$ cat src/rtl/lc3_dcache_pkg.sv
// lc3_cache_pkg
// Shared types and constants for the LC-3 data cache.
//   cache_state_e : controller FSM states (also exposed on the state probe)
//   TAG_W/IDX_W/OFF_W : address split {tag, index, offset}
//   line_t        : one cache line, tag plus four 16-bit words
//   line_word()   : pick one word out of a packed line
package lc3_cache_pkg;

  localparam int WORD_W = 16;
  localparam int TAG_W  = 10;
  localparam int IDX_W  = 4;
  localparam int OFF_W  = 2;
  localparam int LINE_W = 64;

  typedef enum logic [2:0] {
    IDLE   = 3'd0,
    LOOKUP = 3'd1,
    RD_REQ = 3'd2,
    FILL   = 3'd3,
    WR_REQ = 3'd4,
    DONE   = 3'd5
  } cache_state_e;

  typedef struct packed {
    logic [TAG_W-1:0]  tag;
    logic [LINE_W-1:0] data;
  } line_t;

  // Word k of a line lives in data[16k+15:16k].
  function automatic logic [WORD_W-1:0] line_word(input logic [LINE_W-1:0] data,
                                                  input logic [OFF_W-1:0]  off);
    return data[{off, 4'b0000} +: WORD_W];
  endfunction

endpackage

$ cat src/rtl/lc3_dcache_if.sv
// lc3_dcache_if
// Memory-side bus of the data cache: line-read request/accept, read beats,
// and single-word write request/accept.
//   master : cache side (drives rrqst, rdacpt, wrqst, maddr, mdout)
//   slave  : memory side (drives rrdy, rdrdy, mdin, wacpt)
interface lc3_dcache_if #(
  parameter int W = 16
) ();

  logic         rrqst;
  logic         rrdy;
  logic         rdrdy;
  logic         rdacpt;
  logic [W-1:0] mdin;
  logic         wrqst;
  logic         wacpt;
  logic [W-1:0] maddr;
  logic [W-1:0] mdout;

  modport master (
    output rrqst, rdacpt, wrqst, maddr, mdout,
    input  rrdy, rdrdy, mdin, wacpt
  );

  modport slave (
    input  rrqst, rdacpt, wrqst, maddr, mdout,
    output rrdy, rdrdy, mdin, wacpt
  );

endinterface

$ cat src/rtl/lc3_dcache_array.sv
// lc3_dcache_array
// Line storage for the direct-mapped cache plus the per-line valid bits.
//   clock, reset_n : clock and async active-low reset (clears valid bits only)
//   rd_idx -> rd_line, rd_valid : combinational read port
//   line_we/line_idx/line_wdata : whole-line write (refill), sets valid
//   word_we/word_idx/word_off/word_data : single-word write (store hit)
//   validarr : valid bits, one per line
module lc3_dcache_array
  import lc3_cache_pkg::*;
#(
  parameter int LINES = 16
) (
  input  logic              clock,
  input  logic              reset_n,
  input  logic [IDX_W-1:0]  rd_idx,
  output line_t             rd_line,
  output logic              rd_valid,
  input  logic              line_we,
  input  logic [IDX_W-1:0]  line_idx,
  input  line_t             line_wdata,
  input  logic              word_we,
  input  logic [IDX_W-1:0]  word_idx,
  input  logic [OFF_W-1:0]  word_off,
  input  logic [WORD_W-1:0] word_data,
  output logic [LINES-1:0]  validarr
);

  line_t lines [LINES];

  // Tag/data storage is deliberately not reset; the valid bits guard it.
  always_ff @(posedge clock) begin
    if (line_we) begin
      lines[line_idx] <= line_wdata;
    end else if (word_we) begin
      lines[word_idx].data[{word_off, 4'b0000} +: WORD_W] <= word_data;
    end
  end

  always_ff @(posedge clock or negedge reset_n) begin
    if (!reset_n) begin
      validarr <= '0;
    end else if (line_we) begin
      validarr[line_idx] <= 1'b1;
    end
  end

  assign rd_line  = lines[rd_idx];
  assign rd_valid = validarr[rd_idx];

endmodule

$ cat src/rtl/lc3_dcache.sv
// lc3_dcache
// Direct-mapped, write-through, no-write-allocate data cache for the LC-3
// MemAccess stage. One access in flight; loads that miss refill a 4-word line.
//   clock, reset_n         : clock and async active-low reset
//   dmac, rd, addr, din    : access request (sampled only in IDLE)
//   dout, complete         : load data and one-cycle done pulse
//   miss, state, validarr  : probe outputs
//   mem (master)           : memory bus (rrqst/rrdy, rdrdy/rdacpt/mdin,
//                            wrqst/wacpt, maddr, mdout)
module lc3_dcache
  import lc3_cache_pkg::*;
#(
  parameter int ADDR_W = 16,
  parameter int LINES  = 16,
  parameter int WORDS  = 4
) (
  input  logic              clock,
  input  logic              reset_n,
  input  logic              dmac,
  input  logic              rd,
  input  logic [ADDR_W-1:0] addr,
  input  logic [ADDR_W-1:0] din,
  output logic [ADDR_W-1:0] dout,
  output logic              complete,
  output logic              miss,
  output logic [2:0]        state,
  output logic [LINES-1:0]  validarr,
  lc3_dcache_if.master      mem
);

  localparam logic [OFF_W-1:0] LAST_BEAT = OFF_W'(WORDS - 1);

  cache_state_e      state_q, state_d;
  logic              req_rd;
  logic [ADDR_W-1:0] req_addr;
  logic [ADDR_W-1:0] req_din;
  logic              miss_q;
  logic [ADDR_W-1:0] dout_q;
  logic [ADDR_W-1:0] maddr_q;
  logic [ADDR_W-1:0] mdout_q;
  logic [OFF_W-1:0]  count;
  logic [LINE_W-1:0] beat_buf;
  logic [LINE_W-1:0] fill_data;

  logic [TAG_W-1:0]  req_tag;
  logic [IDX_W-1:0]  req_idx;
  logic [OFF_W-1:0]  req_off;

  line_t             rd_line;
  line_t             fill_line;
  logic              rd_valid;
  logic              hit;
  logic              line_we;
  logic              word_we;

  assign req_off = req_addr[OFF_W-1:0];
  assign req_idx = req_addr[OFF_W +: IDX_W];
  assign req_tag = req_addr[OFF_W+IDX_W +: TAG_W];

  assign hit = rd_valid && (rd_line.tag == req_tag);

  // The last beat goes straight from mdin into the line, so the buffer only
  // ever holds the earlier beats when the line is written.
  always_comb begin
    fill_data = beat_buf;
    fill_data[{count, 4'b0000} +: WORD_W] = mem.mdin;
  end

  assign fill_line = '{tag: req_tag, data: fill_data};

  lc3_dcache_array #(
    .LINES(LINES)
  ) u_array (
    .clock     (clock),
    .reset_n   (reset_n),
    .rd_idx    (req_idx),
    .rd_line   (rd_line),
    .rd_valid  (rd_valid),
    .line_we   (line_we),
    .line_idx  (req_idx),
    .line_wdata(fill_line),
    .word_we   (word_we),
    .word_idx  (req_idx),
    .word_off  (req_off),
    .word_data (req_din),
    .validarr  (validarr)
  );

  // Next-state logic; array write strobes fire on the edge leaving FILL or
  // WR_REQ. A store miss writes memory only and never touches the array.
  always_comb begin
    state_d = state_q;
    line_we = 1'b0;
    word_we = 1'b0;
    case (state_q)
      IDLE: begin
        if (dmac) state_d = LOOKUP;
      end
      LOOKUP: begin
        if (!req_rd)  state_d = WR_REQ;
        else if (hit) state_d = DONE;
        else          state_d = RD_REQ;
      end
      RD_REQ: begin
        if (mem.rrdy) state_d = FILL;
      end
      FILL: begin
        if (mem.rdrdy && (count == LAST_BEAT)) begin
          line_we = 1'b1;
          state_d = DONE;
        end
      end
      WR_REQ: begin
        if (mem.wacpt) begin
          word_we = !miss_q;
          state_d = DONE;
        end
      end
      DONE: begin
        state_d = IDLE;
      end
      default: begin
        state_d = IDLE;
      end
    endcase
  end

  // Request latch, miss flag, memory address/data and refill beat capture.
  always_ff @(posedge clock or negedge reset_n) begin
    if (!reset_n) begin
      state_q  <= IDLE;
      req_rd   <= 1'b0;
      req_addr <= '0;
      req_din  <= '0;
      miss_q   <= 1'b0;
      dout_q   <= '0;
      maddr_q  <= '0;
      mdout_q  <= '0;
      count    <= '0;
      beat_buf <= '0;
    end else begin
      state_q <= state_d;
      case (state_q)
        IDLE: begin
          if (dmac) begin
            req_rd   <= rd;
            req_addr <= addr;
            req_din  <= din;
          end
        end
        LOOKUP: begin
          miss_q <= !hit;
          if (req_rd) begin
            maddr_q <= {req_tag, req_idx, {OFF_W{1'b0}}};
            if (hit) dout_q <= line_word(rd_line.data, req_off);
          end else begin
            maddr_q <= req_addr;
            mdout_q <= req_din;
          end
        end
        FILL: begin
          if (mem.rdrdy) begin
            beat_buf[{count, 4'b0000} +: WORD_W] <= mem.mdin;
            count <= count + 1'b1;
            if (count == LAST_BEAT) dout_q <= line_word(fill_data, req_off);
          end
        end
        DONE: begin
          miss_q <= 1'b0;
        end
        default: ;
      endcase
    end
  end

  assign dout       = dout_q;
  assign complete   = (state_q == DONE);
  assign miss       = miss_q;
  assign state      = state_q;
  assign mem.rrqst  = (state_q == RD_REQ);
  assign mem.rdacpt = (state_q == FILL) && mem.rdrdy;
  assign mem.wrqst  = (state_q == WR_REQ);
  assign mem.maddr  = maddr_q;
  assign mem.mdout  = mdout_q;

endmodule

$ cat src/flat_wrapper.sv
// flat-port wrapper written by rule: the top's interface ports become plain ports
module lc3_dcache_flat import lc3_cache_pkg::*;
#(
  parameter int ADDR_W = 16,
  parameter int LINES  = 16,
  parameter int WORDS  = 4
)
  (clock, reset_n, dmac, rd, addr, din, dout, complete, miss, state, validarr, mem_rrqst, mem_rdacpt, mem_wrqst, mem_maddr, mem_mdout, mem_rrdy, mem_rdrdy, mem_mdin, mem_wacpt);
  lc3_dcache_if mem_i ();
  input  logic clock;
  input  logic reset_n;
  input  logic dmac;
  input  logic rd;
  input  logic [ADDR_W-1:0] addr;
  input  logic [ADDR_W-1:0] din;
  output logic [ADDR_W-1:0] dout;
  output logic complete;
  output logic miss;
  output logic [2:0] state;
  output logic [LINES-1:0] validarr;
  output wire logic [$bits(mem_i.rrqst)-1:0] mem_rrqst;
  output wire logic [$bits(mem_i.rdacpt)-1:0] mem_rdacpt;
  output wire logic [$bits(mem_i.wrqst)-1:0] mem_wrqst;
  output wire logic [$bits(mem_i.maddr)-1:0] mem_maddr;
  output wire logic [$bits(mem_i.mdout)-1:0] mem_mdout;
  input wire logic [$bits(mem_i.rrdy)-1:0] mem_rrdy;
  input wire logic [$bits(mem_i.rdrdy)-1:0] mem_rdrdy;
  input wire logic [$bits(mem_i.mdin)-1:0] mem_mdin;
  input wire logic [$bits(mem_i.wacpt)-1:0] mem_wacpt;
  assign mem_rrqst = mem_i.rrqst;
  assign mem_rdacpt = mem_i.rdacpt;
  assign mem_wrqst = mem_i.wrqst;
  assign mem_maddr = mem_i.maddr;
  assign mem_mdout = mem_i.mdout;
  assign mem_i.rrdy = mem_rrdy;
  assign mem_i.rdrdy = mem_rdrdy;
  assign mem_i.mdin = mem_mdin;
  assign mem_i.wacpt = mem_wacpt;
  lc3_dcache #(.ADDR_W(ADDR_W), .LINES(LINES), .WORDS(WORDS)) u_core (.clock(clock), .reset_n(reset_n), .dmac(dmac), .rd(rd), .addr(addr), .din(din), .dout(dout), .complete(complete), .miss(miss), .state(state), .validarr(validarr), .mem(mem_i));
endmodule
$ cat config.mk
export PLATFORM = ihp-sg13g2
export DESIGN_NAME = lc3_dcache_flat
export DESIGN_NICKNAME = d
export VERILOG_FILES = /design/src/rtl/lc3_dcache_pkg.sv /design/src/rtl/lc3_dcache_if.sv /design/src/rtl/lc3_dcache_array.sv /design/src/rtl/lc3_dcache.sv /design/src/flat_wrapper.sv
export SDC_FILE = /design/constraint.sdc
export NUM_CORES = 1
export LEC_CHECK = 0
export BUFFER_PORTS_ARGS = -buffer_cell sg13g2_buf_2
export CORE_MARGIN = 20
export CORE_UTILIZATION = 60
export CTS_CLUSTER_DIAMETER = 200
export CTS_CLUSTER_SIZE = 8
export DETAILED_ROUTE_END_ITERATION = 12
export PLACE_DENSITY = 0.8
export SYNTH_ARGS = -nofsm -noshare
export SYNTH_HDL_FRONTEND = slang
export SYNTH_SLANG_ARGS = --single-unit
$ cat constraint.sdc
create_clock -name clock -period 2.15 [get_ports clock]
set_input_delay 0.43 -clock clock [delete_from_list [all_inputs] [get_ports clock]]
set_output_delay 0.43 -clock clock [all_outputs]
set_load 0.02 [all_outputs]
$ cat ihp-sg13g2_excerpts/config.mk
# Excerpt of ihp-sg13g2/config.mk
# A value set with ?= is a default, which the design's own settings replace.
export DONT_USE_CELLS += \
sg13g2_lgcp_1 \
sg13g2_sighold \
sg13g2_slgcp_1 \
sg13g2_dfrbp_2
export CORE_MARGIN ?= 17.5
export PLACE_DENSITY ?= 0.65
export MIN_ROUTING_LAYER    ?= Metal2
export MAX_ROUTING_LAYER    ?= Metal5
$ cat ihp-sg13g2_excerpts/tech.lef
# Excerpt of ihp-sg13g2/lef/sg13g2_tech.lef
LAYER Metal1
  TYPE ROUTING ;
  DIRECTION HORIZONTAL ;
  PITCH 0.42 ;
  WIDTH 0.16 ;
END Metal1
LAYER Metal2
  TYPE ROUTING ;
  DIRECTION VERTICAL ;
  PITCH 0.48 ;
  WIDTH 0.20 ;
END Metal2
LAYER Metal3
  TYPE ROUTING ;
  DIRECTION HORIZONTAL ;
  PITCH 0.42 ;
  WIDTH 0.20 ;
END Metal3
LAYER Metal4
  TYPE ROUTING ;
  DIRECTION VERTICAL ;
  PITCH 0.48 ;
  WIDTH 0.20 ;
END Metal4
LAYER Metal5
  TYPE ROUTING ;
  DIRECTION HORIZONTAL ;
  PITCH 0.42 ;
  WIDTH 0.20 ;
END Metal5
# Excerpt of ihp-sg13g2/lef/sg13g2_stdcell.lef
SITE CoreSite
  CLASS CORE ;
  SIZE 0.48 BY 3.78 ;
END CoreSite
$ cat ihp-sg13g2_excerpts/setRC.tcl
# Excerpt of ihp-sg13g2/setRC.tcl
# kohm/um and pF/um, for estimates until the routed wires are extracted.
set_layer_rc -layer Metal2 -resistance 2.53519E-03 -capacitance 1.69121E-04
set_layer_rc -layer Metal3 -resistance 1.54329E-03 -capacitance 1.82832E-04
set_layer_rc -layer Metal4 -resistance 6.31424E-04 -capacitance 1.66454E-04
set_layer_rc -layer Metal5 -resistance 6.84051E-04 -capacitance 8.57431E-05
set_wire_rc -signal -resistance 2.07259E-03 -capacitance 1.73072E-04
set_wire_rc -clock -resistance 2.48603E-03 -capacitance 1.44812E-04
$ cat ihp-sg13g2_excerpts/cells.lib
/* Excerpt of the cell library that the flow read, with its values unchanged. Cells: for some kinds
   of gate, the type with the most total area after synthesis (run 1). It also covers part of the
   worst setup path after synthesis (run 1). Delay tables are given for some arcs of that path, cut
   to the rows and columns near its slews and loads. Other cells, attributes and tables are omitted.
   */
/* ihp-sg13g2/lib/sg13g2_stdcell_typ_1p20V_25C.lib */
library (sg13g2_stdcell_typ_1p20V_25C) {
  delay_model : table_lookup;
  capacitive_load_unit (1,pf);
  leakage_power_unit : "1pW";
  time_unit : "1ns";
  voltage_unit : "1V";
  nom_temperature : 25;
  nom_voltage : 1.2;
  operating_conditions (sg13g2_stdcell_typ_1p20V_25C) {
    process : 1;
    temperature : 25;
    voltage : 1.2;
  }
  lu_table_template (TIMING_DELAY_7x7ds1) {
    variable_1 : input_net_transition;
    variable_2 : total_output_net_capacitance;
  }
  cell (sg13g2_buf_4) {
    area : 14.5152;
    cell_leakage_power : 337.354;
    pin (X) {
      direction : "output";
      function : "A";
      timing () {
        related_pin : "A";
        timing_sense : positive_unate;
        timing_type : combinational;
        cell_fall (TIMING_DELAY_7x7ds1) {
          index_1 ("0.0186, 0.0966, 0.174");
          index_2 ("0.001, 0.0936");
          values ( \
            "0.0624446, 0.126646", \
            "0.0998451, 0.165055", \
            "0.124525, 0.191821" \
          );
        }
      }
    }
    pin (A) {
      direction : "input";
      capacitance : 0.00370215;
      rise_capacitance : 0.0038592;
      fall_capacitance : 0.00354511;
    }
  }
  cell (sg13g2_dfrbpq_1) {
    area : 48.9888;
    cell_leakage_power : 510.516;
    pin (Q) {
      direction : "output";
      function : "IQ";
      timing () {
        related_pin : "CLK";
        timing_sense : non_unate;
        timing_type : rising_edge;
        cell_rise (TIMING_DELAY_7x7ds1) {
          index_1 ("0.0186, 0.0966, 0.174");
          index_2 ("0.001, 0.0234");
          values ( \
            "0.156312, 0.221556", \
            "0.193883, 0.259702", \
            "0.219552, 0.28525" \
          );
        }
      }
    }
    pin (CLK) {
      direction : "input";
      capacitance : 0.00276968;
      rise_capacitance : 0.00296935;
      fall_capacitance : 0.00253673;
    }
    pin (D) {
      direction : "input";
      capacitance : 0.00141962;
      rise_capacitance : 0.00140953;
      fall_capacitance : 0.00142972;
    }
    pin (RESET_B) {
      direction : "input";
      capacitance : 0.00508666;
      rise_capacitance : 0.00509659;
      fall_capacitance : 0.00507838;
    }
    ff (IQ,IQN) {
      clear : "RESET_B'";
      clocked_on : "CLK";
      next_state : "D";
    }
  }
  cell (sg13g2_mux2_1) {
    area : 18.144;
    pin (X) {
      direction : "output";
      function : "(!S*A0)+(S*A1)";
      timing () {
        related_pin : "A1";
        timing_sense : positive_unate;
        timing_type : combinational;
        cell_fall (TIMING_DELAY_7x7ds1) {
          index_1 ("0.0186, 0.0966, 0.174");
          index_2 ("0.001, 0.0234");
          values ( \
            "0.0969935, 0.171768", \
            "0.128675, 0.204437", \
            "0.152699, 0.230586" \
          );
        }
      }
    }
    pin (A0) {
      direction : "input";
      capacitance : 0.00278055;
      rise_capacitance : 0.00282301;
      fall_capacitance : 0.00273808;
    }
    pin (A1) {
      direction : "input";
      capacitance : 0.00288461;
      rise_capacitance : 0.0029269;
      fall_capacitance : 0.00284232;
    }
    pin (S) {
      direction : "input";
      capacitance : 0.00505031;
      rise_capacitance : 0.00509659;
      fall_capacitance : 0.00500403;
    }
  }
  cell (sg13g2_mux4_1) {
    area : 38.1024;
    cell_leakage_power : 464.975;
    pin (X) {
      direction : "output";
      function : "(A0*(!S0*!S1))+(A1*(S0*!S1))+(A2*(!S0*S1))+(A3*(S0*S1))";
    }
    pin (A0) {
      direction : "input";
      capacitance : 0.0027824;
      rise_capacitance : 0.00282588;
      fall_capacitance : 0.00273892;
    }
    pin (A1) {
      direction : "input";
      capacitance : 0.00275974;
      rise_capacitance : 0.00280055;
      fall_capacitance : 0.00271894;
    }
    pin (A2) {
      direction : "input";
      capacitance : 0.00278105;
      rise_capacitance : 0.0028228;
      fall_capacitance : 0.0027393;
    }
    pin (A3) {
      direction : "input";
      capacitance : 0.00284281;
      rise_capacitance : 0.00288339;
      fall_capacitance : 0.00280222;
    }
    pin (S0) {
      direction : "input";
      capacitance : 0.00824878;
      rise_capacitance : 0.00983066;
      fall_capacitance : 0.0066669;
    }
    pin (S1) {
      direction : "input";
      capacitance : 0.00501805;
      rise_capacitance : 0.0050733;
      fall_capacitance : 0.0049628;
    }
  }
  cell (sg13g2_nand2_1) {
    area : 7.2576;
    cell_leakage_power : 81.2456;
    pin (Y) {
      direction : "output";
      function : "!(A*B)";
    }
    pin (A) {
      direction : "input";
      capacitance : 0.00288593;
      rise_capacitance : 0.00292764;
      fall_capacitance : 0.00284422;
    }
    pin (B) {
      direction : "input";
      capacitance : 0.00297812;
      rise_capacitance : 0.00309603;
      fall_capacitance : 0.0028602;
    }
  }
  cell (sg13g2_o21ai_1) {
    area : 9.072;
    cell_leakage_power : 126.64;
    pin (Y) {
      direction : "output";
      function : "!((A1+A2)*B1)";
      timing () {
        related_pin : "A1";
        timing_sense : negative_unate;
        timing_type : combinational;
        cell_rise (TIMING_DELAY_7x7ds1) {
          index_1 ("0.0186, 0.0966");
          index_2 ("0.001, 0.0234, 0.039");
          values ( \
            "0.0668415, 0.223627, 0.330984", \
            "0.0953483, 0.256032, 0.363672" \
          );
        }
      }
    }
    pin (A1) {
      direction : "input";
      capacitance : 0.00337155;
      rise_capacitance : 0.00346418;
      fall_capacitance : 0.00327892;
    }
    pin (A2) {
      direction : "input";
      capacitance : 0.0033406;
      rise_capacitance : 0.00352754;
      fall_capacitance : 0.00315366;
    }
    pin (B1) {
      direction : "input";
      capacitance : 0.00320963;
      rise_capacitance : 0.00329962;
      fall_capacitance : 0.00311964;
    }
  }
  cell (sg13g2_or4_1) {
    area : 14.5152;
    pin (X) {
      direction : "output";
      function : "(A+B+C+D)";
      timing () {
        related_pin : "B";
        timing_sense : positive_unate;
        timing_type : combinational;
        cell_fall (TIMING_DELAY_7x7ds1) {
          index_1 ("0.0186, 0.0966");
          index_2 ("0.001, 0.0234");
          values ( \
            "0.181325, 0.268258", \
            "0.207851, 0.294941" \
          );
        }
      }
    }
    pin (A) {
      direction : "input";
      capacitance : 0.00258785;
      rise_capacitance : 0.00260102;
      fall_capacitance : 0.00257468;
    }
    pin (B) {
      direction : "input";
      capacitance : 0.00249715;
      rise_capacitance : 0.00253225;
      fall_capacitance : 0.00246206;
    }
    pin (C) {
      direction : "input";
      capacitance : 0.00246439;
      rise_capacitance : 0.00251537;
      fall_capacitance : 0.00241342;
    }
    pin (D) {
      direction : "input";
      capacitance : 0.00238229;
      rise_capacitance : 0.00248657;
      fall_capacitance : 0.00227801;
    }
  }
  cell (sg13g2_xnor2_1) {
    area : 14.5152;
    pin (Y) {
      direction : "output";
      function : "!(A^B)";
      timing () {
        related_pin : "B";
        timing_sense : non_unate;
        timing_type : combinational;
        cell_rise (TIMING_DELAY_7x7ds1) {
          index_1 ("0.0186, 0.0966, 0.174");
          index_2 ("0.001, 0.0234");
          values ( \
            "0.04714, 0.18021", \
            "0.0754391, 0.216223", \
            "0.0931871, 0.250497" \
          );
        }
      }
    }
    pin (A) {
      direction : "input";
      capacitance : 0.00562179;
      rise_capacitance : 0.00565498;
      fall_capacitance : 0.0055886;
    }
    pin (B) {
      direction : "input";
      capacitance : 0.00508831;
      rise_capacitance : 0.00510961;
      fall_capacitance : 0.00506701;
    }
  }
}
Yosys cells after proc, flatten, opt, wreduce, memory -nomap -nowiden. Memories as Yosys holds them, arrays and structs flattened. Cells that the tools add are included.

Memories kept: 1. Output and inout bits: 72. Memory bits (writable): 1184. Register bits: 167.

Shifts and indexed selects: 6. Equal/unequal tests: 15. Add/subtract/negate cells: 3. Bitwise gates (word level): 66. Order comparisons: 2. Reduce and logical (&&, ||, !) cells: 14. Multiplexer cells: 92.

Memories: u_core.u_array.lines (words 16, bits a word 74, rd ports 1, clocked after Yosys merged registers in 0, wr ports 1, line lc3_dcache_array.sv:28) `line_t lines [LINES];`.

Operator list (number): variable shift 16 x 8 -> 64 bit, first input constant (2); variable part select 16 x 8 -> 64 bit (2); variable part select 64 x 7 -> 16 bit (2); 2-to-1 mux 1 bit (74); bitwise mux 64 bit (1); 2-to-1 mux 16 bit (4); 2-to-1 mux 64 bit (1); bitwise OR 1 bit (64); case mux 16 bit (2 select lines) (1); 2-to-1 mux 3 bit (6); negator 6 -> 8 bit (2); bitwise OR 16 bit (1); case mux 3 bit (5 select lines) (1); != test 2 x 1 -> 1 bit, second input constant (6); == test 10 bit (1); == test 3 x 2 -> 1 bit, second input constant (2); == test 3 bit, second input constant (2); AND reduction 2 bit (3); less-than comparator 4 x 5 -> 1 bit, second input constant (1); AND reduction 5 bit (1); binary-select mux 1 bit (select 4 bit) (1); demux 1 bit (select 4 bit) (1); >= comparator 4 x 1 -> 1 bit, second input constant (1); logical AND 1 bit (4); 11 further kinds (14).

Longest topological paths before layout. Gate-level depths: netlist (run 1).

Depth in word-level cells: 7. Gate-level depth with buffers: 16.

By module. Synthesis (run 1) repeated with hierarchy kept, for this count alone.

Cell total of the unflattened synthesis: 4210. Area, all modules: 118773.6 um^2.

Modules (own cells, without submodules): lc3_dcache_array (times used 1, sequential area each 58786.6 um^2, area an instance 104589.0 um^2, cells each 3653); lc3_dcache (times used 1, sequential area each 7397.3 um^2, area an instance 14184.6 um^2, cells each 557).

Worst setup path after synthesis (run 1). Ideal clock, no wire load.

Path type: register to register. Start: register u_core.req_addr[4]. End: register u_core.dout_q[10], in the netlist u_core.dout[10]. Arrival: 1.697 ns. Library setup time: 0.122 ns. Path buffers: 5. Required time: 2.028 ns. Path slack: 0.331 ns. Cell stages (with the launch flop): 14. Cell sequence: dfrbpq_1 > buf_16 > buf_8 > mux2_1 > mux4_1 > mux2_1 > xnor2_1 > nand2_1 > or4_1 > buf_4 > o21ai_1 > buf_8 > buf_16 > mux2_1.

Cells in the longest elaborated chain, start to end: 5. Elaborated cells on any way between the ends: 11. Those cells by class: 2 x eq/ne; 1 x shift; 5 x mux; 2 x reduce/logical; 1 x memory.

Ends and longest elaborated chain: start, declared (line lc3_dcache.sv:35) `logic [ADDR_W-1:0] req_addr;`; start signal, assigned (line lc3_dcache.sv:147) `req_addr <= addr;`; memory read (16 x 74 bit) / binary-select mux 1 bit (select 4 bit) (equally long branches); variable part select 64 x 7 -> 16 bit (tied with other cells) (line lc3_dcache_pkg.sv:32) `return data[{off, 4'b0000} +: WORD_W];`; 2-to-1 mux 16 bit / logical AND 1 bit (equally long branches) (line lc3_dcache.sv:155, lc3_dcache.sv:60); 2-to-1 mux 16 bit / != test 2 x 1 -> 1 bit (equally long branches); case mux 16 bit (2 select lines) / AND reduction 5 bit (equally long branches); end signal, assigned (line lc3_dcache.sv:155) `if (hit) dout_q <= line_word(rd_line.data, req_off);`; end signal, assigned (line lc3_dcache.sv:165) `if (count == LAST_BEAT) dout_q <= line_word(fill_data, req_off);`; end, declared (line lc3_dcache.sv:38) `logic [ADDR_W-1:0] dout_q;`.

Several ways; a longest one is shown, not always the timed one. The select of a mux whose other input is x is not followed. A chain may end at the register's enable or synchronous reset.

Worst setup path in the final report (run 1).
Start: register u_core.req_addr[4]. End: register u_core.dout_q[0], in the netlist u_core.dout[0].

The elaborated chain is that of the path after synthesis.

The excerpt's cells in the synthesized netlist (run 1).
Instances and area: dfrbpq_1 (number 1351, area 66183.9 um^2); o21ai_1 (number 1225, area 11113.2 um^2); mux4_1 (number 265, area 10097.1 um^2); nand2_1 (number 1259, area 9137.3 um^2); mux2_1 (number 383, area 6949.2 um^2); buf_4 (number 218, area 3164.3 um^2); xnor2_1 (number 13, area 188.7 um^2); or4_1 (number 1, area 14.5 um^2); types not in the excerpt (28) (number 1075, area 11009.0 um^2); total (number 5790, area 117857.2 um^2).

Slew, load and delay along the worst setup path after synthesis (run 1). Ideal clock, no wire load.

Path type: register to register. Clock arrival at the launching flip-flop: 0.0000 ns.

Arc by arc: dfrbpq_1 (timing arc CLK -> Q, edges rise -> rise, slew at the input 0.0000 ns, fanout 1, load capacitance 0.0173 pF, arc delay 0.1948 ns); buf_16 (timing arc A -> X, edges rise -> rise, slew at the input 0.0798 ns, fanout 7, load capacitance 0.0531 pF, arc delay 0.0960 ns); buf_8 (timing arc A -> X, edges rise -> rise, slew at the input 0.0298 ns, fanout 10, load capacitance 0.0510 pF, arc delay 0.0809 ns); mux2_1 (timing arc S -> X, edges rise -> fall, slew at the input 0.0390 ns, fanout 1, load capacitance 0.0028 pF, arc delay 0.1526 ns); mux4_1 (timing arc A3 -> X, edges fall -> fall, slew at the input 0.0348 ns, fanout 1, load capacitance 0.0028 pF, arc delay 0.1847 ns); mux2_1 (timing arc A1 -> X, edges fall -> fall, slew at the input 0.0380 ns, fanout 1, load capacitance 0.0051 pF, arc delay 0.1185 ns); xnor2_1 (timing arc B -> Y, edges fall -> rise, slew at the input 0.0414 ns, fanout 1, load capacitance 0.0031 pF, arc delay 0.0681 ns); nand2_1 (timing arc B -> Y, edges rise -> fall, slew at the input 0.0668 ns, fanout 1, load capacitance 0.0025 pF, arc delay 0.0569 ns); or4_1 (timing arc B -> X, edges fall -> fall, slew at the input 0.0358 ns, fanout 1, load capacitance 0.0036 pF, arc delay 0.1970 ns); buf_4 (timing arc A -> X, edges fall -> fall, slew at the input 0.0439 ns, fanout 4, load capacitance 0.0123 pF, arc delay 0.0824 ns); o21ai_1 (timing arc A1 -> Y, edges fall -> rise, slew at the input 0.0255 ns, fanout 1, load capacitance 0.0087 pF, arc delay 0.1234 ns); buf_8 (timing arc A -> X, edges rise -> rise, slew at the input 0.1248 ns, fanout 7, load capacitance 0.0479 pF, arc delay 0.1215 ns); buf_16 (timing arc A -> X, edges rise -> rise, slew at the input 0.0414 ns, fanout 10, load capacitance 0.0510 pF, arc delay 0.0769 ns); mux2_1 (timing arc S -> X, edges rise -> fall, slew at the input 0.0276 ns, fanout 1, load capacitance 0.0014 pF, arc delay 0.1437 ns).

Arrival: 1.6974 ns. Required time: 2.0279 ns. Path slack: 0.3305 ns.

==> results of run 1 <==
-- layer usage --
layer / routed length, um / part of all wire (%)
Metal3: 108000 / 41
Metal4: 22300 / 8.5
Metal2: 132000 / 50
Metal5: 466 / 0.18
-- sequential cells by signal, indices dropped and copies added, names as in the netlist --
signal,flops
u_core.state,3
u_core.beat_buf,64
u_core.req_din,16
u_core.u_array.lines,1184
u_core.u_array.validarr,16
u_core.count,2
u_core.mem.maddr,16
u_core.req_rd,1
u_core.mem.mdout,16
u_core.req_addr,16
u_core.dout,16
u_core.miss,1
-- cell type report --
cell class | instances | area, um2 | area share [%]
clock buffer | 227 | 10300 | 7.31
sequential | 1351 | 66200 | 47.0
clock inverter | 1 | 5.44 | 0.00386
timing repair buffer | 1221 | 12500 | 8.89
inverter | 8 | 54.4 | 0.0386
tie | 1184 | 8590 | 6.10
multi-input combinational | 3743 | 43200 | 30.7
-- metrics by stage --
stage	utilization (%)	setup WS, ns
final	72.5	0.0498
after global routing	72.5	-0.131
after CTS	72.5	-0.00712
after detailed placement	67.1	-0.0322
after global placement	67.1	-0.0297
after floorplan	-	0.331
-- placed cells by master, fill, tap and decap left out, types with 2 or more instances in the layout --
| cell | netlist | layout |
|---|---|---|
| nand2_2 | 6 | 14 |
| a221oi_1 | 36 | 36 |
| buf_2 | 260 | 366 |
| nand2_1 | 1259 | 1251 |
| mux4_1 | 265 | 265 |
| buf_16 | 6 | 233 |
| inv_2 | 3 | 3 |
| or2_1 | 11 | 11 |
| nand2b_1 | 116 | 116 |
| xor2_1 | 2 | 2 |
| nor2_2 | 2 | 2 |
| nor2_1 | 103 | 103 |
| buf_8 | 74 | 104 |
| buf_1 | 129 | 597 |
| and2_1 | 48 | 47 |
| inv_1 | 4 | 5 |
| buf_4 | 218 | 148 |
| o21ai_1 | 1225 | 1225 |
| tiehi | 1 | 1184 |
| nand3_1 | 63 | 63 |
| a21o_1 | 3 | 3 |
| xnor2_1 | 13 | 13 |
| nor2b_1 | 20 | 20 |
| nor4_1 | 10 | 9 |
| nor3_1 | 8 | 6 |
| and3_1 | 2 | 2 |
| a21oi_1 | 94 | 94 |
| a22oi_1 | 68 | 68 |
| dfrbpq_2 | 0 | 4 |
| dfrbpq_1 | 1351 | 1347 |
| mux2_1 | 383 | 383 |
| nor3_2 | 2 | 4 |
-- power by group --
part           switching [W]  total (W)  internal (W)
clock network        0.00773     0.0231        0.0154
logic                 0.0126     0.0243        0.0117
registers            0.00166     0.0399        0.0382
total                 0.0220     0.0873        0.0653
-- what timing repair did --
action                     4_1_cts  5_1_grt
setup buffers                    1        2
gates resized for setup         20       18
pin swaps                        6        6
setup endpoints to repair       16       62
gates cloned                     0        0
-- cells by family after synthesis --
logic type | Yosys count | synth area share, %
AND/OR/NAND/NOR | 1654 | 10.7
buffers and inverters | 695 | 7.24
AO/OA/AOI/OAI | 1426 | 11.3
other | 1 | 0.00616
multiplexers | 648 | 14.5
flip-flops | 1351 | 56.2
XOR/XNOR | 15 | 0.185
-- critical path, cell delays in order, from the launching register on --
cell and delay (ns):
dfrbpq_2 0.21, buf_16 0.10, buf_16 0.07, mux2_1 0.16, mux4_1 0.22, mux2_1 0.15
xnor2_1 0.12, nand2_2 0.08, or4_1 0.25, o21ai_1 0.18, buf_8 0.16, buf_16 0.09
mux2_1 0.15
-- final timing paths --
path                                             from                         end  slack [ns]  cells past startpoint
min                                           addr[0]          u_core.req_addr[0]        0.20                      2
max in group asynchronous                     reset_n           u_core.req_din[9]        1.28                      4
min reg2reg                u_core.u_array.lines[2][8]  u_core.u_array.lines[2][8]        0.28                      2
min in group asynchronous                     reset_n        u_core.mem.maddr[11]        0.27                      1
max reg2reg                        u_core.req_addr[4]              u_core.dout[0]        0.05                     12
max                                u_core.req_addr[4]              u_core.dout[0]        0.05                     12
==> metrics.csv, run 1 <==
metric;value;unit
outcome;finished with violations;
failing checks;max-fanout violations;
post-synthesis sequential area ratio;56.2;%
Die ar.;0.233;mm2
post-route DRC violation count;0;
kind of critical path;reg -> reg;
initial antenna violation count;0;
Finished Layout Cells;7735;
All-Layer GR Usage;14.1;%
vias in the first global route;49086;
placed cells;7504;
cts hold-fix bufs;0;
final hold vios;0;
Netlist cell types;36;
final critical-path required period;2.10;ns
die height;483;um
most common cell in the netlist;dfrbpq_1;
core area;0.194;mm2
share of the synthesized area in the top cell type;56.2;%
max-fanout violation count;1;
Max-cap violations;0;
Yosys top cell by area;dfrbpq_1;
Port Buffers;126;
CP Launch Type;flop;
Cell Area, Synth;0.118;mm2
Critical Path Sink Type;flop;
area growth from synthesis to layout;19.5;%
fmax;0.476;GHz
routing usage on Metal4;1.38;%
Vias/cell;6.54;
Power Density;620;mW/mm2
Total Power;0.0873;W
worst skew pair latency;0.43;ns
Critical Path RT;2.44;ns
Max VDD drop;0.0590;V
Die X-Extent;483;um
Top Ports;127;
final instance area;0.141;mm2
Slew @ Worst Pin;0.631;ns
first-pass GRT wire length;385000;um
routed length per instance;34.0;um
GRT busiest layer;Metal2;
Mapped Cells;5790;
CTS tree;done;
wirelength, routed;263000;um
CTS max path bufs;4;
skew final;0.0238;ns
final slew viol count;0;
GR Util Metal3;20.9;%
CTS sink count;1351;
pin count of the biggest net entering global routing;17;
Reg clk slew, reported paths;0.03;ns
RePlAce Congestion;0.526;
Area contributors post-synth;dfrbpq_1 (56%), o21ai_1 (9.4%), mux4_1 (8.6%);
CP arrival;2.39;ns
H-tree Lvls;5;
Final period util;97.7;%
leak pwr;4470;nW
Final Hold Slack;0.197;ns
# rows;116;
critical path peak fanout;8;
global route overflow;0;
Synthesis Warnings;1;
Worst Hold Class;in -> reg;
initial core utilization;60.7;%
setup TNS;0;ns
most frequent cells after synthesis;dfrbpq_1 (1351), nand2_1 (1259), o21ai_1 (1225);
Via Count;50564;
Antenna Cells;0;
hpwl dp;198000;um
RSZ-0062 raised after global routing;true;
most used flip-flop cell after synthesis;dfrbpq_1;
tap cells;0;
total CTS buffers;218;
Yosys reg bits;1351;
Metal2 Usage GRT;35.5;%
Iter 0 DRT Violations;3709;
Mean Syn Cell Area;20.4;um2
Setup Viol. Count Final;0;
Clock Tree Root;buf_16;
DR pass1 iterations;6;
nets@finish;7782;
fillers;7599;
placed cell area;0.130;mm2
Routed Antenna Nets;0;
fraction of layout cells with a size suffix above 1;11.4;%
Max transition margin;74.8;%
Note: power is estimated with default switching activity, not from simulation.
==> run 2: changes to the inputs <==
CTS_BUF_LIST = sg13g2_buf_8   (was unset)
SYNTH_HIERARCHICAL = 1   (was unset)
==> run 2 against run 1 <==
Effect of this change:
- the flow still finishes with violations (max-fanout violations)
- via count shrank 24%
- clock skew down 0.0023 ns
- utilization decreased by 1.5 points
- largest cell class unchanged
- critical path depth grew 1
- cell area down 1.8%
- sequential power up 8.0%
- register-to-register slack improved by 0.04 ns
- non-clock buffer count fell by 235
- final cell count down 21%
==> metrics.csv, run 2 <==
metric;value;unit;change
outcome;finished with violations;;
failing checks;max-fanout violations;;
final critical-path required period;2.06;ns;-0.0425 ns
CP dominant cell by count;buf_1;;
hpwl dp;178000;um;-9.9%
Routed Antenna Nets;0;;unchanged
Metal3 WL post-DR;107000;um;-1.0%
All-Layer GR Usage;12.6;%;-1.5 points
Mapped Cells;4210;;-27%
post-route DRC violation count;0;;unchanged
Vias/cell;6.33;;-3.2%
vias in the first global route;42051;;-14%
Metal2 Wirelength;120000;um;-9.0%
tap cells;0;;unchanged
Final period util;95.7;%;-2.0 points
Netlist cell types;36;;unchanged
max FFs per register;1184;;unchanged
CTS sink count;1351;;unchanged
DR pass1 iterations;5;;-1
RePlAce Congestion;0.500;;-4.9%
Die ar.;0.235;mm2;+0.72%
Clock Tree Root;buf_8;;
Total Power;0.0851;W;-2.5%
register area;0.0662;mm2;unchanged
initial core utilization;60.9;%;+0.28 points
die height;485;um;+0.36%
first-pass GRT wire length;342000;um;-11%
post-synthesis sequential area ratio;55.7;%;-0.43 points
critical path peak fanout;8;;unchanged
Via Count;38649;;-24%
worst setup margin;0.0923;ns;+0.0425 ns
Net Switching;0.0205;W;-6.9%
Critical Path Sink Type;flop;;
switching fraction of total power;24.1;%;-1.1 points
RSZ-0062 raised after global routing;true;;
Reg clk slew, reported paths;0.03;ns;about the same
Critical Path RT;2.49;ns;+0.05 ns
nets@finish;6154;;-21%
CP max stage delay;0.22;ns;-0.03 ns
CP max stage cell;buf_1;;
CTS max path bufs;4;;unchanged
top flop regs;u_core/u_array/lines (1184), u_core/beat_buf (64);;
skew final;0.0216;ns;-0.00226 ns
routed length per instance;38.4;um;+13%
crit path buf inv count;6;;+2
Synthesis Warnings;5;;+4
area growth from synthesis to layout;16.5;%;
# rows;116;;unchanged
H-tree Lvls;5;;unchanged
total CTS buffers;218;;unchanged
power share of the combinational group;32.8;%;+5.0 points
Power Density;615;mW/mm2;-0.71%
Cell Area, Synth;0.119;mm2;+0.78%
global route overflow;0;;unchanged
most frequent cells in the layout;mux2_1 (1420), dfrbpq_1 (1347), tiehi (1184);;
share of the synthesized area in the top cell type;55.7;%;-0.43 points
fraction of layout cells with a size suffix above 1;17.0;%;+5.6 points
Top Ports;127;;unchanged
Yosys top cell by area;dfrbpq_1;;
core area;0.195;mm2;+0.33%
fmax;0.486;GHz;+2.1%
pin count of the biggest net entering global routing;17;;unchanged
most used flip-flop cell after synthesis;dfrbpq_1;;
CTS tree;done;;
final slew viol count;0;;unchanged
CP Launch Type;flop;;
Multi-input gate area;0.0441;mm2;+2.2%
clock group share of total power;16.5;%;-9.9 points
Reg with most FFs;u_core/u_array/lines;;
most common cell in the netlist;mux2_1;;
max-fanout violation count;1;;unchanged
Area contributors post-synth;dfrbpq_1 (56%), mux2_1 (22%), mux4_1 (10%);;
Die X-Extent;485;um;+0.36%
Max transition margin;82.9;%;+8.0 points
Int Pwr;0.0646;W;-1.0%
Setup Viol. Count Final;0;;unchanged
setup TNS;0;ns;unchanged
Setup WS pre-CTS;-0.270;ns;-0.238 ns
placed cells;5860;;-22%
Port Buffers;126;;unchanged
wirelength, routed;235000;um;-11%
fillers;7743;;+1.9%
final hold vios;0;;unchanged
most common cell after layout, fill and taps aside;mux2_1;;
Iter 0 DRT Violations;2008;;-46%
Seq pwr share;50.7;%;+5.0 points
Final Hold Slack;0.146;ns;-0.0514 ns
Routed Metal4 length;7530;um;-66%
most frequent cells after synthesis;mux2_1 (1421), dfrbpq_1 (1351), mux4_1 (324);;
Mean Syn Cell Area;28.2;um2;+39%
kind of critical path;reg -> reg;;
CP arrival;2.40;ns;about the same
Slew @ Worst Pin;0.429;ns;-0.201 ns
initial antenna violation count;0;;unchanged
crit-path cells;inv_4 -> nor3_2 -> and2_1 -> and2_2 -> nand2b_2 -> buf_1 -> buf_1 -> buf_1 -> nand2_1 -> o21ai_1 -> buf_8 -> buf_8 -> mux2_1;;
Antenna Cells;0;;unchanged
Finished Layout Cells;6107;;-21%
Max-cap violations;0;;unchanged
Worst Hold Class;in -> reg;;
Yosys reg bits;1351;;unchanged
worst skew pair latency;0.48;ns;+0.05 ns
leak pwr;4610;nW;+3.3%
Crit path max-delay family;buffers and inverters;;
Max VDD drop;0.0162;V;-73%
==> run 2: changes by cell type in the layout (fill, tap and decap cells not counted), moves of 85 or more <==
cell / before / now
o21ai_1: 1225 / 72
nand2_1: 1251 / 146
mux2_1: 383 / 1420
buf_8: 104 / 458
buf_1: 597 / 268
buf_16: 233 / 33
nand2b_1: 116 / 21
a22oi_1: 68 / 160
a21oi_1: 94 / 8
nor2_1: 103 / 18
==> run 2: cells by family after synthesis <==
kind of cell,synth area share (%)
AO/OA/AOI/OAI,2.19
flip-flops,55.7
XOR/XNOR,0.159
other,0.00611
buffers and inverters,7.19
multiplexers,32.1
AND/OR/NAND/NOR,2.61
==> run 2: final timing paths <==
| kind | from | endpoint | slack [ns] | depth (start not counted) |
|---|---|---|---|---|
| setup / recovery | u_core/state[1] | u_core/u_array/lines[8][56] | 0.09 | 13 |
| setup reg to reg | u_core/state[1] | u_core/u_array/lines[8][56] | 0.09 | 13 |
| min in group asynchronous | reset_n | u_core/mem.mdout[12] | 0.30 | 1 |
| max in group asynchronous | reset_n | u_core/beat_buf[5] | 1.33 | 3 |
| hold / removal | din[3] | u_core/req_din[3] | 0.15 | 2 |
| hold reg to reg | u_core/u_array/validarr[7] | u_core/u_array/validarr[7] | 0.30 | 1 |
==> run 2: what timing repair did <==
item,CTS,global route
pin swaps,4,14
resized for setup,22,51
setup buffers,4,15
hold buffers,0,0
endpoints found under the setup margin,194,610
==> run 2: through the flow <==
stage	util, %	instance area, um2
floorplan	-	127000
global placement	67.9	132000
detailed placement	67.9	132000
CTS	70.8	138000
global route	71.0	138000
finish	71.0	138000
==> run 2: layout make-up <==
type,instances,area share (%)
Timing Repair Buffer,986,10.1
Multi-Input combinational cell,2338,31.9
Sequential cell,1351,47.8
Inverter,20,0.0879
Tie cell,1184,6.21
Clock inverter,1,0.00393
Clock buffer,227,3.87
==> run 2: power groups by stage <==
stage,Sequential (W),Combinational [W],Clock (W)
after floorplan,0.0428,0.0194,0
after global routing,0.0435,0.0293,0.0150
after CTS,0.0431,0.0275,0.0141
after global placement,0.0433,0.0269,0
after detailed placement,0.0435,0.0273,0
final,0.0431,0.0279,0.0141
==> run 2: routing by layer <==
layer   up-vias  track usage [%]  part of all wire (%)
Metal1    19520                -                     -
Metal2    18320             29.7                    51
Metal3      794             20.9                    45
Metal4       15            0.592                   3.2
Metal5        -           0.0286                 0.097
==> run 3: changes to the inputs <==
CTS_CLUSTER_DIAMETER = 150   (was 200)
GPL_TIMING_DRIVEN = 0   (was unset)
RECOVER_POWER = 25   (was unset)
==> run 3 against run 2 <==
Effect of this change:
- the flow finishes with violations (max-fanout violations, negative setup slack)
- register-to-register slack worse by 0.46 ns
- sequential power about the same
- sequential share of layout area is 4.5 points lower
- critical path depth is 2 higher
- count of clock-buffer cells in the layout unchanged
- combinational power grew 33%
- first-iteration DRC count increased by 90%
- worst hold slack lost 0.0061 ns
- sequential cell count stayed put
- maximum frequency fell by 18%
- die area unchanged
- critical endpoint is now u_core/dout[5]
- largest power group unchanged
==> metrics.csv, run 3 (synthesis results as in run 2) <==
metric;value;unit;change
outcome;finished with violations;;
failing checks;max-fanout violations, negative setup slack;;
Vias/cell;6.79;;+7.3%
Reg with most FFs;u_core/u_array/lines;;
critical path peak fanout;8;;unchanged
die height;485;um;unchanged
Max-cap violations;0;;unchanged
CTS max path bufs;4;;unchanged
CP Launch Type;flop;;
Finished Layout Cells;6530;;+6.9%
Setup WS pre-CTS;-2.33;ns;-2.06 ns
Die X-Extent;485;um;unchanged
initial core utilization;60.9;%;unchanged
H-tree Lvls;5;;unchanged
global route overflow;0;;unchanged
Routed Antenna Nets;0;;unchanged
most frequent cells in the layout;mux2_1 (1420), dfrbpq_1 (1345), tiehi (1184);;
Multi-input gate area;0.0442;mm2;+0.23%
pin count of the biggest net entering global routing;17;;unchanged
nets@finish;6573;;+6.8%
fmax;0.398;GHz;-18%
most common cell after layout, fill and taps aside;mux2_1;;
first-pass GRT wire length;396000;um;+16%
top flop regs;u_core/u_array/lines (1184), u_core/beat_buf (64);;
fillers;6146;;-21%
Critical Path Sink Type;flop;;
final critical-path required period;2.51;ns;+0.456 ns
Clock Tree Root;buf_8;;
Port Buffers;126;;unchanged
leak pwr;4250;nW;-7.9%
Max transition margin;79.2;%;-3.7 points
DR pass1 iterations;5;;unchanged
hpwl dp;205000;um;+15%
CTS tree;done;;
initial antenna violation count;2;;+2
placed cells;5854;;-0.10%
skew final;0.0205;ns;-0.00103 ns
Via Count;44363;;+15%
RSZ-0062 raised after global routing;true;;
Reg clk slew, reported paths;0.03;ns;about the same
Final period util;117;%;+21 points
fraction of layout cells with a size suffix above 1;20.5;%;+3.6 points
Worst Hold Class;in -> reg;;
Max VDD drop;0.00936;V;-42%
routed length per instance;46.7;um;+21%
CP arrival;2.87;ns;+0.47 ns
register area;0.0662;mm2;about the same
RePlAce Congestion;0.517;;+3.4%
Critical Path RT;2.51;ns;+0.02 ns
max FFs per register;1184;;unchanged
Iter 0 DRT Violations;3809;;+90%
Power Density;620;mW/mm2;+0.74%
total CTS buffers;218;;unchanged
final slew viol count;0;;unchanged
vias in the first global route;43663;;+3.8%
All-Layer GR Usage;15.1;%;+2.5 points
worst setup margin;-0.364;ns;-0.456 ns
post-route DRC violation count;0;;unchanged
# rows;116;;unchanged
wirelength, routed;305000;um;+30%
CTS sink count;1351;;unchanged
final hold vios;0;;unchanged
max-fanout violation count;2;;+1
area growth from synthesis to layout;28.7;%;
kind of critical path;reg -> reg;;
tap cells;0;;unchanged
worst skew pair latency;0.48;ns;about the same
Setup Viol. Count Final;1095;;+1095
core area;0.195;mm2;unchanged
Slew @ Worst Pin;0.523;ns;+0.0932 ns
Top Ports;127;;unchanged
Die ar.;0.235;mm2;unchanged
## run 3: changes by cell type in the layout (fill, tap and decap cells not counted), moves of 12 or more
cell | previous run | this run
buf_8 | 458 | 552
nor3_1 | 14 | 2
nor3_2 | 54 | 66
buf_2 | 285 | 256
buf_4 | 169 | 125
buf_16 | 33 | 299
buf_1 | 268 | 400
## run 3: worst max-delay path: stages (launching register included)
cell and delay [ns]:
dfrbpq_2 0.22, buf_8 0.10, buf_2 0.18, buf_16 0.15, mux4_1 0.25, a22oi_1 0.14
nand2_2 0.09, xnor2_1 0.15, nand3_1 0.17, nor3_2 0.21, a22oi_1 0.22, buf_4 0.15
buf_8 0.08, buf_16 0.08, a21oi_2 0.10, a21o_1 0.10
## run 3: layout make-up
type                    count  area share (%)
clock buffers             227            3.50
inverters                  20          0.0890
tie cells                1184            5.62
multi-input cells        2338            29.0
clock inverters             1         0.00356
flip-flops and latches   1351            43.3
plain buffers             485            6.76
diodes                      4          0.0142
repair buffers            920            11.7
## run 3: per-layer routing
metal	GRT usage (%)	wire length [um]	vias up
Metal5	0.103	957	-
Metal4	1.46	26000	74
Metal3	24.2	129000	2244
Metal2	35.9	149000	21622
Metal1	-	-	20423
## run 3: final timing paths
check / from / endpoint / slack [ns] / cells after the start
min in group asynchronous: reset_n / u_core/req_addr[3] / 0.33 / 2
setup / recovery: u_core/req_addr[2] / u_core/dout[5] / -0.36 / 15
setup reg to reg: u_core/req_addr[2] / u_core/dout[5] / -0.36 / 15
hold / removal: din[14] / u_core/req_din[14] / 0.14 / 2
max in group asynchronous: reset_n / u_core/u_array/validarr[1] / 0.53 / 7
hold reg to reg: u_core/u_array/validarr[7] / u_core/u_array/validarr[7] / 0.30 / 1
## run 3: timing repair
item	4_1_cts	5_1_grt
hold buffers	0	0
setup buffers	241	233
endpoints found under the setup margin	1235	1197
resized for setup	872	456
pin swaps	59	63
## run 3: per-stage QoR
stage          instance area [um2]  hold WS, ns  TNS [ns]  power [W]  util, %
2_1_floorplan               127000        0.298         0     0.0622        -
3_3_place_gp                129000        0.285   -446.73     0.0692     66.0
3_5_place_dp                131000        0.290  -1895.66     0.0713     67.2
4_1_cts                     146000       0.0463   -229.02     0.0896     75.1
5_1_grt                     153000       0.0312   -328.61     0.0969     78.4
6_report                    153000        0.139   -176.79     0.0947     78.4
## run 3: where the power goes
group	total (W)	internal (W)	switching, W
combinational	0.0372	0.0209	0.0162
sequential	0.0432	0.0411	0.00212
clock	0.0144	0.00779	0.00659
